`src/rtl/spi_slave.sv`:
```
// SPI mode-0 slave in the clk domain: synchronizes SCLK/CS/MOSI, assembles
// received bytes and shifts out a single-entry buffered transmit byte.
module spi_slave #(
   parameter int DATA_W = 8
) (
   input  logic              clk,
   input  logic              rst,
   input  logic              SCLK,
   input  logic              CS,
   input  logic              MOSI,
   output logic              MISO,
   input  logic [DATA_W-1:0] tx_data,
   input  logic              tx_load,
   output logic              tx_ready,
   output logic [DATA_W-1:0] rx_data,
   output logic              rx_valid,
   input  logic              rx_ack,
   output logic              rx_overrun,
   output logic              frame_err,
   output logic              busy
);

   localparam int CNT_W = (DATA_W > 1) ? $clog2(DATA_W) : 1;
   localparam logic [CNT_W-1:0] LAST_BIT = CNT_W'(DATA_W - 1);

   typedef enum logic {
      IDLE,
      ACTIVE
   } state_e;

   state_e            state_q, state_d;

   logic              sclk_s1_q, sclk_s2_q, sclk_h_q;
   logic              cs_s1_q, cs_s2_q, cs_h_q;
   logic              mosi_s1_q, mosi_s2_q;

   logic [CNT_W-1:0]  bit_cnt_q, bit_cnt_d;
   logic [DATA_W-1:0] rx_sr_q, rx_sr_d;
   logic [DATA_W-1:0] tx_sr_q, tx_sr_d;
   logic [DATA_W-1:0] tx_buf_q, tx_buf_d;
   logic [DATA_W-1:0] rx_data_q, rx_data_d;
   logic              tx_full_q, tx_full_d;
   logic              rx_valid_q, rx_valid_d;
   logic              byte_done_q, byte_done_d;
   logic              miso_q, miso_d;
   logic              overrun_q, overrun_d;
   logic              frame_err_q, frame_err_d;

   logic              sclk_rise, sclk_fall, cs_fall, cs_rise;
   logic              buf_read;
   logic [DATA_W-1:0] rx_shift;
   logic [DATA_W-1:0] buf_out;

   assign sclk_rise = sclk_s2_q & ~sclk_h_q;
   assign sclk_fall = ~sclk_s2_q & sclk_h_q;
   assign cs_fall   = ~cs_s2_q & cs_h_q;
   assign cs_rise   = cs_s2_q & ~cs_h_q;

   assign rx_shift  = (rx_sr_q << 1) | DATA_W'(mosi_s2_q);
   assign buf_out   = tx_full_q ? tx_buf_q : '0;

   always_comb begin
      // NOTE: every signal gets a default before the branches, so no path
      // leaves one unassigned and no latch is inferred.
      state_d     = state_q;
      bit_cnt_d   = bit_cnt_q;
      rx_sr_d     = rx_sr_q;
      tx_sr_d     = tx_sr_q;
      tx_buf_d    = tx_buf_q;
      tx_full_d   = tx_full_q;
      rx_data_d   = rx_data_q;
      rx_valid_d  = rx_valid_q;
      byte_done_d = byte_done_q;
      overrun_d   = 1'b0;
      frame_err_d = 1'b0;
      buf_read    = 1'b0;

      if (rx_ack) begin
         rx_valid_d = 1'b0;
      end

      unique case (state_q)
         IDLE: begin
            if (cs_fall) begin
               state_d     = ACTIVE;
               buf_read    = 1'b1;
               tx_sr_d     = buf_out;
               bit_cnt_d   = '0;
               byte_done_d = 1'b0;
            end
         end
         ACTIVE: begin
            if (cs_rise) begin
               state_d     = IDLE;
               frame_err_d = (bit_cnt_q != '0);
               bit_cnt_d   = '0;
               rx_sr_d     = '0;
               byte_done_d = 1'b0;
            end else if (sclk_rise) begin
               rx_sr_d = rx_shift;
               if (bit_cnt_q == LAST_BIT) begin
                  bit_cnt_d   = '0;
                  rx_data_d   = rx_shift;
                  rx_valid_d  = 1'b1;
                  overrun_d   = rx_valid_q & ~rx_ack;
                  byte_done_d = 1'b1;
               end else begin
                  bit_cnt_d = bit_cnt_q + 1'b1;
               end
            end else if (sclk_fall) begin
               // The fall after a completed byte starts the next byte of the frame.
               if (byte_done_q) begin
                  buf_read    = 1'b1;
                  tx_sr_d     = buf_out;
                  byte_done_d = 1'b0;
               end else begin
                  tx_sr_d = tx_sr_q << 1;
               end
            end
         end
      endcase

      // A read empties the buffer first; a same-cycle load then refills it.
      if (buf_read) begin
         tx_full_d = 1'b0;
      end
      if (tx_load && !tx_full_q) begin
         tx_buf_d  = tx_data;
         tx_full_d = 1'b1;
      end

      miso_d = (state_d == ACTIVE) ? tx_sr_d[DATA_W-1] : 1'b0;
   end

   always_ff @(posedge clk) begin
      // NOTE: sequential state uses non-blocking assignments so every flop
      // samples the pre-edge values of the others.
      if (rst) begin
         sclk_s1_q   <= 1'b0;
         sclk_s2_q   <= 1'b0;
         sclk_h_q    <= 1'b0;
         cs_s1_q     <= 1'b1;
         cs_s2_q     <= 1'b1;
         cs_h_q      <= 1'b1;
         mosi_s1_q   <= 1'b0;
         mosi_s2_q   <= 1'b0;
         state_q     <= IDLE;
         bit_cnt_q   <= '0;
         rx_sr_q     <= '0;
         tx_sr_q     <= '0;
         tx_buf_q    <= '0;
         tx_full_q   <= 1'b0;
         rx_data_q   <= '0;
         rx_valid_q  <= 1'b0;
         byte_done_q <= 1'b0;
         miso_q      <= 1'b0;
         overrun_q   <= 1'b0;
         frame_err_q <= 1'b0;
      end else begin
         sclk_s1_q   <= SCLK;
         sclk_s2_q   <= sclk_s1_q;
         sclk_h_q    <= sclk_s2_q;
         cs_s1_q     <= CS;
         cs_s2_q     <= cs_s1_q;
         cs_h_q      <= cs_s2_q;
         mosi_s1_q   <= MOSI;
         mosi_s2_q   <= mosi_s1_q;
         state_q     <= state_d;
         bit_cnt_q   <= bit_cnt_d;
         rx_sr_q     <= rx_sr_d;
         tx_sr_q     <= tx_sr_d;
         tx_buf_q    <= tx_buf_d;
         tx_full_q   <= tx_full_d;
         rx_data_q   <= rx_data_d;
         rx_valid_q  <= rx_valid_d;
         byte_done_q <= byte_done_d;
         miso_q      <= miso_d;
         overrun_q   <= overrun_d;
         frame_err_q <= frame_err_d;
      end
   end

   assign MISO       = miso_q;
   assign tx_ready   = ~tx_full_q;
   assign rx_data    = rx_data_q;
   assign rx_valid   = rx_valid_q;
   assign rx_overrun = overrun_q;
   assign frame_err  = frame_err_q;
   assign busy       = ~cs_s2_q;

endmodule

```
`config.mk`:
```
export PLATFORM = ihp-sg13g2
export DESIGN_NAME = spi_slave
export DESIGN_NICKNAME = d
export VERILOG_FILES = /design/src/rtl/spi_slave.sv
export SDC_FILE = /design/constraint.sdc
export NUM_CORES = 1
export LEC_CHECK = 0
export ABC_CLOCK_PERIOD_IN_PS = 900
export BUFFER_PORTS_ARGS = -buffer_cell sg13g2_buf_2
export CORE_MARGIN = 20
export CORE_UTILIZATION = 53
export CTS_BUF_LIST = sg13g2_buf_4
export DETAILED_ROUTE_END_ITERATION = 7
export PLACE_DENSITY = 0.78
export SLEW_MARGIN = 20
export SYNTH_ARGS = -nofsm -noshare
export SYNTH_HDL_FRONTEND = slang
export SYNTH_SLANG_ARGS = --single-unit
```
`constraint.sdc`:
```
create_clock -name clk -period 0.9 [get_ports clk]
set_input_delay 0.135 -clock clk [delete_from_list [all_inputs] [get_ports clk]]
set_output_delay 0.135 -clock clk [all_outputs]
set_load 0.1 [all_outputs]
```
## Word-level counts from Yosys, hierarchy flattened

Index checks and enable logic that the tools add are counted.
W data, S select, Z words.

| storage, ports and cells | value |
|---|---|
| output and inout bits | 14 |
| bits in read-only memories | 0 |
| latch bits | 0 |
| memory bits (writable) | 0 |
| bits in registers | 49 |
| memories kept | 0 |
| bits of input ports | 15 |

| operators by class | value |
|---|---|
| divide/modulo/power cells | 0 |
| $add $sub $neg | 1 |
| equality and inequality tests | 8 |
| magnitude comparators | 0 |
| reductions and logical operators | 13 |
| shifts and indexed selects | 0 |
| multipliers | 0 |
| bitwise operators | 17 |
| multiplexer cells | 35 |

Operators with widths:

| kind | number |
|---|---|
| $mux W8 | 6 |
| $mux W1 | 18 |
| $pmux W8 S2 | 1 |
| $mux W7 | 2 |
| $mux W3 | 4 |
| $not A1 Y1 | 11 |
| $or A8 B1 Y8 | 1 |
| $reduce_and A4 Y1 | 2 |
| $ne A2 B2 Y1 const B | 3 |
| $pmux W1 S2 | 3 |
| $pmux W3 S2 | 1 |
| $and A1 B1 Y1 | 5 |
| $reduce_or A5 Y1 | 1 |
| $ne A4 B1 Y1 const B | 1 |
| $ne A4 B2 Y1 const B | 1 |
| $reduce_and A2 Y1 | 2 |
| $reduce_bool A2 Y1 | 2 |
| $add A3 B1 Y3 const B | 1 |
| $eq A3 B3 Y1 const B | 1 |
| $ne A3 B1 Y1 const B | 1 |
| $reduce_and A3 Y1 | 1 |
| $reduce_bool A3 Y1 | 1 |
| $reduce_or A3 Y1 | 1 |
| $ne A2 B1 Y1 const B | 1 |
| other kinds (3) | 3 |

## Longest topological paths before layout

Gate-level depths: netlist of run 1.

| depth | value |
|---|---|
| depth after elaboration | 8 |
| mapped depth | 6 |

## Worst setup path before layout of run 1

Ideal clock, no wire load.

| timing path | value |
|---|---|
| kind | reg-to-reg |
| start | register cs_s2_q |
| end | register tx_sr_q[1] |
| library setup time | 139 ps |
| path slack | -320 ps |
| data required time | 761 ps |
| buffers on the path | 1 |
| stages on the path, launching flop included | 6 |
| arrival time | 1082 ps |
| path through | dfrbpq_1 inv_1 nand2b_1 and2_1 buf_2 a221oi_1 |

| between the ends | value |
|---|---|
| cells in the longest elaborated chain, start to end | 4 |

RTL lines:

| what | RTL line | text |
|---|---|---|
| start, declared | 34 | `logic cs_s1_q, cs_s2_q, cs_h_q;` |
| start signal, assigned | 164 | `cs_s2_q <= cs_s1_q;` |
| $not A1 Y1 | n/a |  |
| via busy | 20 | `output logic busy` |
| $and A1 B1 Y1 | 56 | `assign cs_fall = ~cs_s2_q & cs_h_q;` |
| $ne A2 B2 Y1 (no source line) | n/a |  |
| $reduce_and A4 Y1 (no source line) | n/a |  |
| end signal, assigned | 171 | `tx_sr_q <= tx_sr_d;` |
| end, declared | 39 | `logic [DATA_W-1:0] tx_sr_q, tx_sr_d;` |

The timed path passes the listed nets, and every way through them passes these cells.
A chain may end at the register's enable or synchronous reset.

## Worst setup path in the final report of run 1

| timing path | value |
|---|---|
| start | register cs_h_q |
| end | register tx_sr_q[7] |

| between the ends | value |
|---|---|
| cells in the longest elaborated chain, start to end | 4 |

RTL lines:

| what | RTL line | text |
|---|---|---|
| start, declared | 34 |  |
| start signal, assigned | 165 | `cs_h_q <= cs_s2_q;` |
| $not A1 Y1 | 57 | `assign cs_rise = cs_s2_q & ~cs_h_q;` |
| $and A1 B1 Y1 | 57 |  |
| $mux W8 | 93 | `if (cs_rise) begin` |
| $pmux W8 S2 (*) | 82 | `unique case (state_q)` |

Every way passes the cells marked *; elsewhere a longest branch is shown, timed or not. The select of a mux whose other input is x is not followed.

==> run_results.csv, run 1 <==
group,metric,value,unit
setup_path,critPathLaunchType,"register",
clocking,insertion_delay,0.23,ns
layout,final_common_cell,"tiehi",
synth,ys_seq_area_share,59.68,%
drt,wl,7.451,mm
placed_design,gp_congestion,0.5013,
die,die_w,127.1,um
die,n_tap_cell,0,
power,leakage,143.3,nW
sta,worst_pin_slew,0.2276,ns
hold_path,min_path_type,"in2reg",
global_route,grt_pass1_vias,1881,
setup_path,critical-path-top-delay-family,"simple AND/OR/NAND/NOR gates",
synth,synth-xor-area-share,0,%
sta,finalClockSkew,0.006316,ns
global_route,grt_pass1_wl,11.15,mm
power,p_per_area,756.9,nW/um^2
placed_design,dp_hpwl,5.264,mm
synth,synthSimpleGateAreaFrac,19.04,%
sta,hold_viol,0,
sta,fin_ws,-0.1004,ns
setup_path,worstPathArrival,1.10,ns
power,ir_worst_vdd,16.39,mV
clocking,clock_sinks,49,
setup_path,crit_required,1.00,ns
synth,synth_comb_area_leader,"simple AND/OR/NAND/NOR gates",
sta,max_freq,999.6,MHz
setup_path,cp_num_buf_inv,2,
setup_path,cp_slowest_cell,"dfrbpq_2",
sta,maxSlewViolCount,0,
global_route,antenna_found_initial,0,
layout,syn2layout_area_growth,36.27,%
sta,max_slew_margin,90.92,%
drt,vias_per_cell,5.316,
layout,nets,368,
drt,drc,0,
global_route,overflow,0,
status,violations,"negative setup slack",
clocking,cts_buffers,9,
setup_path,crit_path_end_kind,"register",
placed_design,dpl_worst_slack,-0.1044,ns
setup_path,max_stage_delay,0.23,ns
synth,ys_warn_count,1,
drt,initialDrtViolationCount,114,
synth,netlist_instances,217,
clocking,cts-root-buf,"buf_4",
job,maxCapViolCount,0,
clocking,cts_htree_levels,3,
synth,synth_mux_area_share,3.654,%
drt,via_count,1903,
synth,syn_avg_cell_area,18.54,sq um
power,finalPower,0.004149,W
synth,synth-compound-area-share,12.80,%
layout,final_area,5481,sq um
clocking,cts_tree,"built",
global_route,grtUsageTotal,6.220,%
setup_path,cp_cell_sequence,"nand2b_2 -> buf_2 -> a21o_1 -> nand3_1 -> buf_1 -> a21oi_1",
die,rows,22,
drt,drt_first_pass_iters,4,
die,die_area,16160,sq um
placed_design,dpl-instance-area,4957,sq um
layout,drive_above_1_share,26.54,%
die,initial_core_util,55.68,%
clocking,path_clk_slew,0.05,ns
setup_path,path_class,"reg2reg",
status,outcome,"finished, violations left",
synth,ys_seq_elements,49,
setup_path,startpoint,"cs_h_q",
sta,drv_fanout,0,
die,die_h,127.1,um
layout,diodes,0,
setup_path,crit_path_max_fanout,6,
synth,synth.distinct_cells,28,
synth,netlist_area,4023,sq um
clocking,post_cts_hold_buffer_count,0,
sta,min_period,1.000,ns
sta,setup_tns,-1.772,ns
die,ios,29,
setup_path,rr_startpoint,"cs_h_q",
layout,final_cell_mix,"tiehi (49), dfrbpq_1 (41), buf_2 (37), buf_1 (37), nand2_1 (22)",
hold_path,min_from,"MOSI",
die,coreArea,7225,sq um
drt,avgRoutedWirePerCell,20.81,um
clocking,cts.path.max_buffers,2,
global_route,grt_max_degree,9,
sta,rsz0062_at_grt,"true",
sta,fin_crit_sh,111.2,%
sta,setup_viol_count_final,29,
sta,whs,0.05272,ns
drt,final_antenna_net_count,0,
placed_design,io_buffers,28,
==> worst paths after layout <==
path | slack (ns) | depth (start not counted) | to
worst max register to register | -0.10 | 6 | tx_sr_q[7]
worst max-delay path | -0.10 | 6 | tx_sr_q[7]
worst min-delay path | 0.05 | 2 | mosi_s1_q
worst min register to register | 0.27 | 1 | mosi_s2_q
==> what timing repair did <==
action                     4_1_cts  5_1_grt
pin swaps                        9       18
setup buffers                    9        8
resized for setup               16       24
setup endpoints to repair       28       34
==> through the flow <==
stage	std cells	util (%)
2_1_floorplan	265	-
3_3_place_gp	325	68.61
3_5_place_dp	325	68.61
4_1_cts	350	72.88
5_1_grt	358	75.87
6_report	358	75.87
==> cell type report <==
class	count	area, sq um
inverters	10	68.95
clock buffers	9	130.6
clock inverters	7	38.10
fillers	315	1744
tie cells	49	355.6
flip-flops and latches	49	2415
repair buffers	91	963.4
multi-input cells	143	1510
==> worst reg2reg max path: cells and delay by family, from the launching register on <==
family          cells  stage delay, ns
flops               1            0.23
buf+inv             2            0.20
compound gates      2            0.20
simple gates        2            0.25
==> kinds of logic after synthesis <==
kind of cell	count (synthesis)
other	1
multiplexers	8
flip-flops	49
AND/OR/NAND/NOR	87
AO/OA/AOI/OAI	48
buffers and inverters	24
==> routing by layer <==
layer | global-route usage [%] | vias up | wire [um] | share of wire, %
Metal1 | - | 1019 | - | -
Metal2 | 17.47 | 829 | 4425 | 59
Metal3 | 8.493 | 55 | 2756 | 37
Metal4 | 0.08870 | 0 | 269 | 3.6
Metal5 | 0 | - | 0 | 0
==> power by group <==
group          total, W  internal, W  switching (W)
combinational  0.000269     0.000120       0.000148
sequential      0.00302      0.00299      0.0000236
clock          0.000864     0.000392       0.000472
==> cells in the mapped netlist <==
| master | number | area share, % |
|---|---|---|
| and3_1 | 2 | 0.63 |
| inv_1 | 10 | 1.4 |
| nor4_2 | 1 | 0.54 |
| or2_1 | 3 | 0.68 |
| o21ai_1 | 6 | 1.4 |
| buf_1 | 8 | 1.4 |
| nor4_1 | 1 | 0.27 |
| nand2b_2 | 1 | 0.36 |
| buf_4 | 1 | 0.36 |
| nand2_1 | 27 | 4.9 |
| mux2_1 | 7 | 3.2 |
| and2_1 | 1 | 0.23 |
| nand2b_1 | 9 | 2.0 |
| a21o_1 | 4 | 1.3 |
| nor2b_1 | 18 | 4.1 |
| dfrbpq_1 | 49 | 60 |
| buf_8 | 1 | 0.59 |
| tiehi | 1 | 0.18 |
| nand3_1 | 7 | 1.6 |
| nor2_1 | 8 | 1.4 |
| a22oi_1 | 15 | 4.0 |
| nor2b_2 | 1 | 0.32 |
| a221oi_1 | 7 | 2.5 |
| nor3_1 | 3 | 0.68 |
| nand4_1 | 5 | 1.4 |
| mux2_2 | 1 | 0.50 |
| buf_2 | 4 | 0.90 |
| a21oi_1 | 16 | 3.6 |
==> sequential cells by signal, indices dropped and copies added, names as in the netlist <==
register,count
rx_data,8
tx_buf_q,8
tx_sr_q,8
rx_sr_q,7
bit_cnt_q,3
MISO,1
byte_done_q,1
cs_h_q,1
cs_s1_q,1
cs_s2_q,1
frame_err,1
mosi_s1_q,1
mosi_s2_q,1
rx_overrun,1
rx_valid,1
sclk_h_q,1
sclk_s1_q,1
sclk_s2_q,1
state_q,1
tx_full_q,1
No activity file was read; power rests on OpenSTA's default activity.
==> run 2: changes to the inputs <==
--- a/config.mk
+++ b/config.mk
@@ -5,10 +5,11 @@
 export SDC_FILE = /design/constraint.sdc
 export NUM_CORES = 1
 export LEC_CHECK = 0
-export ABC_CLOCK_PERIOD_IN_PS = 900
+export ABC_AREA = 1
+export ABC_CLOCK_PERIOD_IN_PS = 1000
 export BUFFER_PORTS_ARGS = -buffer_cell sg13g2_buf_2
 export CORE_MARGIN = 20
-export CORE_UTILIZATION = 53
+export CORE_UTILIZATION = 55
 export CTS_BUF_LIST = sg13g2_buf_4
 export DETAILED_ROUTE_END_ITERATION = 7
 export PLACE_DENSITY = 0.78
==> constraint.sdc (replaced) <==
create_clock -name clk -period 1 [get_ports clk]
set_input_delay 0.15 -clock clk [delete_from_list [all_inputs] [get_ports clk]]
set_output_delay 0.15 -clock clk [all_outputs]
set_load 0.1 [all_outputs]
==> run 2 against run 1 <==
  * The run now ends clean
  * Clock power is 9.6% lower
  * Sequential share of layout area is 4.8 points higher
  * Critical path type is now reg2out
  * Final area decreased by 10%
  * Largest power group unchanged
  * Via count is 6.4% lower
  * Synthesized area shrank 0.77%
  * Flip-flop and latch count did not move
  * Critical path depth down 4
  * Worst hold slack better by 0.0031 ns
  * Die area fell by 3.0%
  * Worst setup slack better by 0.17 ns
  * Register-to-register slack better by 0.19 ns
==> run_results.csv, run 2 <==
group,metric,value,unit
status,outcome,"finished, final reports clean",
setup_path,reg2reg_to,"rx_data[7]",
sta,fin_crit_sh,93.50,%
synth,synthTopCellsByArea,"dfrbpq_1 (60%), o21ai_1 (5.9%), nand2_1 (4.5%)",
hold_path,min_path_type,"in2reg",
clocking,cts-root-buf,"buf_4",
layout,final_area,4928,sq um
die,die_area,15670,sq um
sta,hold_viol,0,
drt,drc,0,
power,seqPwrFrac,73.4,%
setup_path,crit_path_max_fanout,4,
drt,wl_metal3,2.784,mm
power,pwr-share-comb,5.6,%
power,swShare,15.79,%
clocking,cts_tree,"built",
global_route,grt_pass1_wl,10.37,mm
drt,wl,6.516,mm
die,die_w,125.2,um
drt,drt_first_pass_iters,4,
layout,final_common_cell,"tiehi",
sta,drv_fanout,0,
setup_path,crit_required,0.85,ns
sta,worst_pin_slew,0.2151,ns
power,p_per_area,753.1,nW/um^2
job,maxCapViolCount,0,
drt,initialDrtViolationCount,88,
setup_path,ff2ff_setup_slack,0.09,ns
sta,whs,0.05579,ns
clocking,path_clk_slew,0.05,ns
synth,yosys.area.top_type_share,60.14,%
setup_path,path_class,"reg2out",
placed_design,io_buffers,28,
drt,via_count,1782,
drt,wl_metal4,180,um
clocking,cts_buffers,9,
placed_design,dp_cells,331,
synth,synth_common_cells,"dfrbpq_1 (49), inv_1 (27), o21ai_1 (26), nand2_1 (25), nor2_1 (24)",
layout,diodes,0,
power,clkPwrFrac,21.0,%
global_route,antenna_found_initial,0,
power,p_sw,0.0005859,W
sta,min_period,0.9350,ns
clocking,clock_sinks,49,
layout,final_core_util,73.07,%
synth,ys_seq_elements,49,
setup_path,worstPathArrival,0.79,ns
drt,final_antenna_net_count,0,
synth,ys_warn_count,1,
synth,synth.distinct_cells,21,
sta,finalClockSkew,0.003995,ns
drt,metal2_length,3.552,mm
layout,nets,361,
placed_design,dp_hpwl,4.906,mm
clocking,insertion_delay,0.23,ns
placed_design,gp_congestion,0.4895,
synth,syn_avg_cell_area,16.56,sq um
power,ir_worst_vdd,8.001,mV
setup_path,r2r_cells,7,
drt,vias_per_cell,5.077,
global_route,grt_max_degree,9,
layout,stdcell_count,351,
layout,syn2layout_area_growth,23.45,%
die,initial_core_util,59.19,%
setup_path,startpoint,"tx_full_q",
sta,setup_viol_count_final,0,
global_route,grt_pass1_vias,1790,
synth,ys.flop_type,"dfrbpq_1",
sta,max_slew_margin,91.42,%
die,die_h,125.2,um
die,n_tap_cell,0,
synth,yosysMostFrequentCell,"dfrbpq_1",
sta,maxSlewViolCount,0,
setup_path,critPathLaunchType,"register",
clocking,cts_htree_levels,3,
synth,yosysTopAreaCell,"dfrbpq_1",
power,leakage,132.1,nW
die,rows,21,
die,coreArea,6744,sq um
global_route,overflow,0,
layout,drive_above_1_share,18.80,%
setup_path,endpoint,"tx_ready",
placed_design,dpl-instance-area,4685,sq um
setup_path,crit_path_end_kind,"output port",
synth,ys_seq_area_share,60.14,%
clocking,cts.path.max_buffers,2,
layout,final_cell_mix,"tiehi (49), dfrbpq_1 (46), inv_1 (34), buf_2 (34), o21ai_1 (26)",
synth,netlist_area,3992,sq um
setup_path,rr_startpoint,"state_q",
global_route,grtUsageTotal,5.892,%
drt,avgRoutedWirePerCell,18.56,um
sta,max_freq,1069,MHz
synth,netlist_instances,241,
die,ios,29,
power,internal-power,0.003125,W
==> run 2: changes by cell type in the layout (fill, tap and decap cells not counted), moves of 7 or more <==
cell / change
nand3_1: +12
a221oi_1: -7
inv_1: +19
nor2_1: +16
buf_1: -19
mux2_1: -7
buf_8: -9
o21ai_1: +20
a22oi_1: -8
==> run 2: power by group through the flow <==
| stage | Sequential [W] | Clock (W) | Combinational [W] |
|---|---|---|---|
| after global placement | 0.00276 | 0 | 0.000188 |
| after global routing | 0.00272 | 0.000860 | 0.000233 |
| after floorplan | 0.00275 | 0 | 0.000136 |
| after detailed placement | 0.00276 | 0 | 0.000193 |
| final | 0.00272 | 0.000781 | 0.000207 |
| after CTS | 0.00272 | 0.000796 | 0.000196 |
==> run 2: cell families (layout without fill, tap and decap cells) <==
logic type / Yosys count / in the layout / share of synthesized area (%)
and+or+nand+nor: 99 / 99 / 20.73
AOI/OAI and AO/OA: 53 / 53 / 12.49
DFF: 49 / 49 / 60.14
buffers and inverters: 39 / 101 / 6.455
other: 1 / 49 / 0.1818
==> run 2: layer usage <==
layer | part of all wire [%] | track usage [%] | up-vias
Metal2 | 55 | 15.18 | 757
Metal3 | 43 | 9.140 | 35
Metal1 | - | - | 990
Metal4 | 2.8 | 0 | 0
Metal5 | 0 | 0 | -
==> run 2: repair_timing <==
action | in CTS | in global routing
setup buffers | 1 | 3
setup endpoints to repair | 7 | 27
resized for setup | 0 | 12
hold buffers | 0 | 0
hold endpoints to repair | 0 | 0
gates cloned | 0 | 0
pin swaps | 0 | 3
==> run 2: layout make-up <==
class | count | area [sq um]
Sequential cell | 49 | 2406
Clock inverter | 7 | 38.10
Inverter | 31 | 183.3
Tie cell | 49 | 355.6
Fill cell | 327 | 1816
Multi-Input combinational cell | 152 | 1346
Timing Repair Buffer | 54 | 468.1
Clock buffer | 9 | 130.6
==> run 2: through the flow <==
| stage | setup TNS, ns | worst slack, ns | total power, W |
|---|---|---|---|
| 6_report | 0 | 0.06498 | 0.003711 |
| 5_1_grt | -0.002711 | -0.002711 | 0.003817 |
| 4_1_cts | 0 | 0.01634 | 0.003713 |
| 3_5_place_dp | -0.004091 | -0.003615 | 0.002950 |
| 3_3_place_gp | 0 | 0.02816 | 0.002944 |
| 2_1_floorplan | 0 | 0.009234 | 0.002888 |
==> run 2: critical path: stages (launching register included) <==
cell      delay [ns]
dfrbpq_1        0.21
inv_1           0.10
buf_2           0.24
==> run 2: how the worst min path moves through the flow <==
stage,start,end,slack (ns),cells after the start
floorplan,rx_ack,rx_overrun,0.21,1
global placement,sclk_s1_q,sclk_s2_q,0.25,1
detailed placement,sclk_s1_q,sclk_s2_q,0.26,1
CTS,rx_ack,rx_overrun,0.05,2
global route,rx_ack,rx_overrun,0.04,2
finish,rx_ack,rx_overrun,0.06,2
==> run 3: changes to the inputs <==
--- a/config.mk
+++ b/config.mk
@@ -9,10 +9,11 @@
 export ABC_CLOCK_PERIOD_IN_PS = 1000
 export BUFFER_PORTS_ARGS = -buffer_cell sg13g2_buf_2
 export CORE_MARGIN = 20
-export CORE_UTILIZATION = 55
+export CORE_UTILIZATION = 58
 export CTS_BUF_LIST = sg13g2_buf_4
 export DETAILED_ROUTE_END_ITERATION = 7
-export PLACE_DENSITY = 0.78
+export MAX_ROUTING_LAYER = Metal4
+export PLACE_DENSITY = 0.82
 export SLEW_MARGIN = 20
 export SYNTH_ARGS = -nofsm -noshare
 export SYNTH_HDL_FRONTEND = slang
==> constraint.sdc (replaced) <==
create_clock -name clk -period 1 [get_ports clk]
set_input_delay 0.25 -clock clk [delete_from_list [all_inputs] [get_ports clk]]
set_output_delay 0.25 -clock clk [all_outputs]
set_load 0.1 [all_outputs]
==> run 3 against run 2 <==
  * Register-to-register slack lost 0.03 ns
  * Via count grew 0.39%
  * Clock power shrank 0.9%
  * Sequential power is essentially flat
  * Flip-flop and latch count is the same
  * Critical endpoint is now rx_data[7]
  * Global-route usage grew 2.7 points
  * Worst setup slack lost 0.0058 ns
==> run_results.csv, run 3 (synthesis gave the netlist of run 2 again) <==
group,metric,value,unit
status,outcome,"finished, final reports clean",
drt,wl_metal3,2.604,mm
placed_design,io_buffers,28,
clocking,insertion_delay,0.23,ns
sta,finalClockSkew,0.004754,ns
global_route,grt_pass1_wl,10.66,mm
sta,max_freq,1063,MHz
drt,wl_metal4,206,um
drt,metal2_length,3.742,mm
setup_path,crit_path_end_kind,"register",
global_route,antenna_found_initial,0,
clocking,cts.path.max_buffers,2,
drt,initialDrtViolationCount,69,
die,die_area,15120,sq um
layout,final_cell_mix,"tiehi (49), dfrbpq_1 (45), inv_1 (33), buf_2 (32), o21ai_1 (26)",
power,p_sw,0.0005812,W
layout,stdcell_count,354,
sta,drv_fanout,0,
clocking,cts-root-buf,"buf_4",
drt,vias_per_cell,5.054,
clocking,cts_buffers,9,
die,die_h,123.0,um
layout,seq_area,2408,sq um
sta,setup_tns,0,ns
drt,drt_first_pass_iters,4,
die,ios,29,
layout,diodes,0,
power,ir_worst_vdd,9.239,mV
power,pwr-share-comb,5.9,%
sta,maxSlewViolCount,0,
layout,nets,364,
power,seqPwrFrac,73.3,%
sta,setup_viol_count_final,0,
drt,drc,0,
drt,via_count,1789,
layout,syn2layout_area_growth,25.05,%
hold_path,min_path_type,"in2reg",
power,finalPower,0.003716,W
power,clkPwrFrac,20.8,%
global_route,overflow,0,
job,maxCapViolCount,0,
sta,min_period,0.9408,ns
layout,final_common_cell,"tiehi",
clocking,cts_tree,"built",
setup_path,worstPathArrival,1.05,ns
drt,final_antenna_net_count,0,
setup_path,reg2reg_to,"rx_data[7]",
clocking,path_clk_slew,0.05,ns
placed_design,gp_congestion,0.6080,
drt,wl,6.553,mm
setup_path,critPathLaunchType,"register",
layout,multi_input_area,1339,sq um
drt,avgRoutedWirePerCell,18.51,um
setup_path,crit_path_max_fanout,6,
placed_design,dpl_worst_slack,-0.04337,ns
die,die_w,123.0,um
global_route,grt_max_degree,9,
sta,max_slew_margin,91.29,%
setup_path,r2r_cells,7,
setup_path,path_class,"reg2reg",
die,rows,21,
sta,fin_crit_sh,94.08,%
power,internal-power,0.003135,W
global_route,grt_pass1_vias,1824,
die,coreArea,6554,sq um
setup_path,ff2ff_setup_slack,0.06,ns
layout,n_fill_cell,304,
placed_design,dp_cells,331,
clocking,cts_htree_levels,3,
power,swShare,15.64,%
sta,worst_pin_slew,0.2183,ns
global_route,grtUsageTotal,8.606,%
setup_path,rr_startpoint,"state_q",
sta,hold_viol,0,
setup_path,endpoint,"rx_data[7]",
setup_path,crit_required,1.11,ns
sta,fin_ws,0.05921,ns
placed_design,dp_hpwl,5.042,mm
layout,drive_above_1_share,18.93,%
clocking,clock_sinks,49,
power,leakage,120.6,nW
setup_path,startpoint,"state_q",
clocking,post_cts_hold_buffer_count,0,
die,initial_core_util,60.91,%
layout,final_core_util,76.16,%
die,n_tap_cell,0,
power,p_per_area,744.5,nW/um^2
-- run 3: cell count changes in the layout (fill, tap and decap cells not counted) --
cell and change:
buf_2 -2, buf_8 +3, dfrbpq_1 -1, inv_1 -1, nand2_2 -2, dfrbpq_2 +1
buf_1 +2, inv_2 +1, nand2_1 +2
-- run 3: worst min-delay path by stage --
stage	from	endpoint	cells past startpoint
floorplan	mosi_s1_q	mosi_s2_q	1
global placement	sclk_s1_q	sclk_s2_q	1
detailed placement	mosi_s1_q	mosi_s2_q	1
CTS	rx_ack	rx_overrun	2
global route	rx_ack	rx_overrun	2
finish	rx_ack	rx_overrun	2
-- run 3: area by class of cell --
cell class	count	area share, %
Sequential cell	49	48.24
Multi-Input combinational cell	152	26.83
Timing Repair Buffer	57	10.72
Tie cell	49	7.125
Inverter	31	3.708
Clock buffer	9	2.617
Clock inverter	7	0.7634
-- run 3: per-layer routing --
metal / vias to the layer above / share of wire [%] / GRT usage [%]
Metal5: - / 0 / -
Metal4: 0 / 3.1 / 0
Metal3: 43 / 40 / 8.883
Metal2: 749 / 57 / 16.84
Metal1: 997 / - / -
-- run 3: what timing repair did --
| action | CTS | global route |
|---|---|---|
| gates resized for setup | 4 | 11 |
| setup buffers | 2 | 5 |
| hold endpoints to repair | 0 | 0 |
| setup endpoints to repair | 11 | 27 |
| pin swaps | 1 | 3 |
| gates cloned | 0 | 0 |
-- run 3: critical path, stage by stage (launching register included) --
cell      delay, ns
dfrbpq_2       0.20
buf_1          0.10
nand2_2        0.09
nor2_2         0.08
nand2_2        0.08
buf_4          0.10
o21ai_1        0.11
a21oi_1        0.05
-- run 3: power by group through the flow --
stage	clock, W	combinational (W)	sequential [W]
finish	0.000774	0.000218	0.00272
global route	0.000872	0.000244	0.00272
CTS	0.000802	0.000208	0.00272
detailed placement	0	0.000196	0.00276
global placement	0	0.000190	0.00276
floorplan	0	0.000136	0.00275
-- run 3: stage by stage --
stage	hold WS, ns	instance area (sq um)
detailed placement	0.2556	4697
global placement	0.2495	4697
finish	0.1471	4991
global route	0.1238	4991
floorplan	0.2464	4344
CTS	0.1372	4924
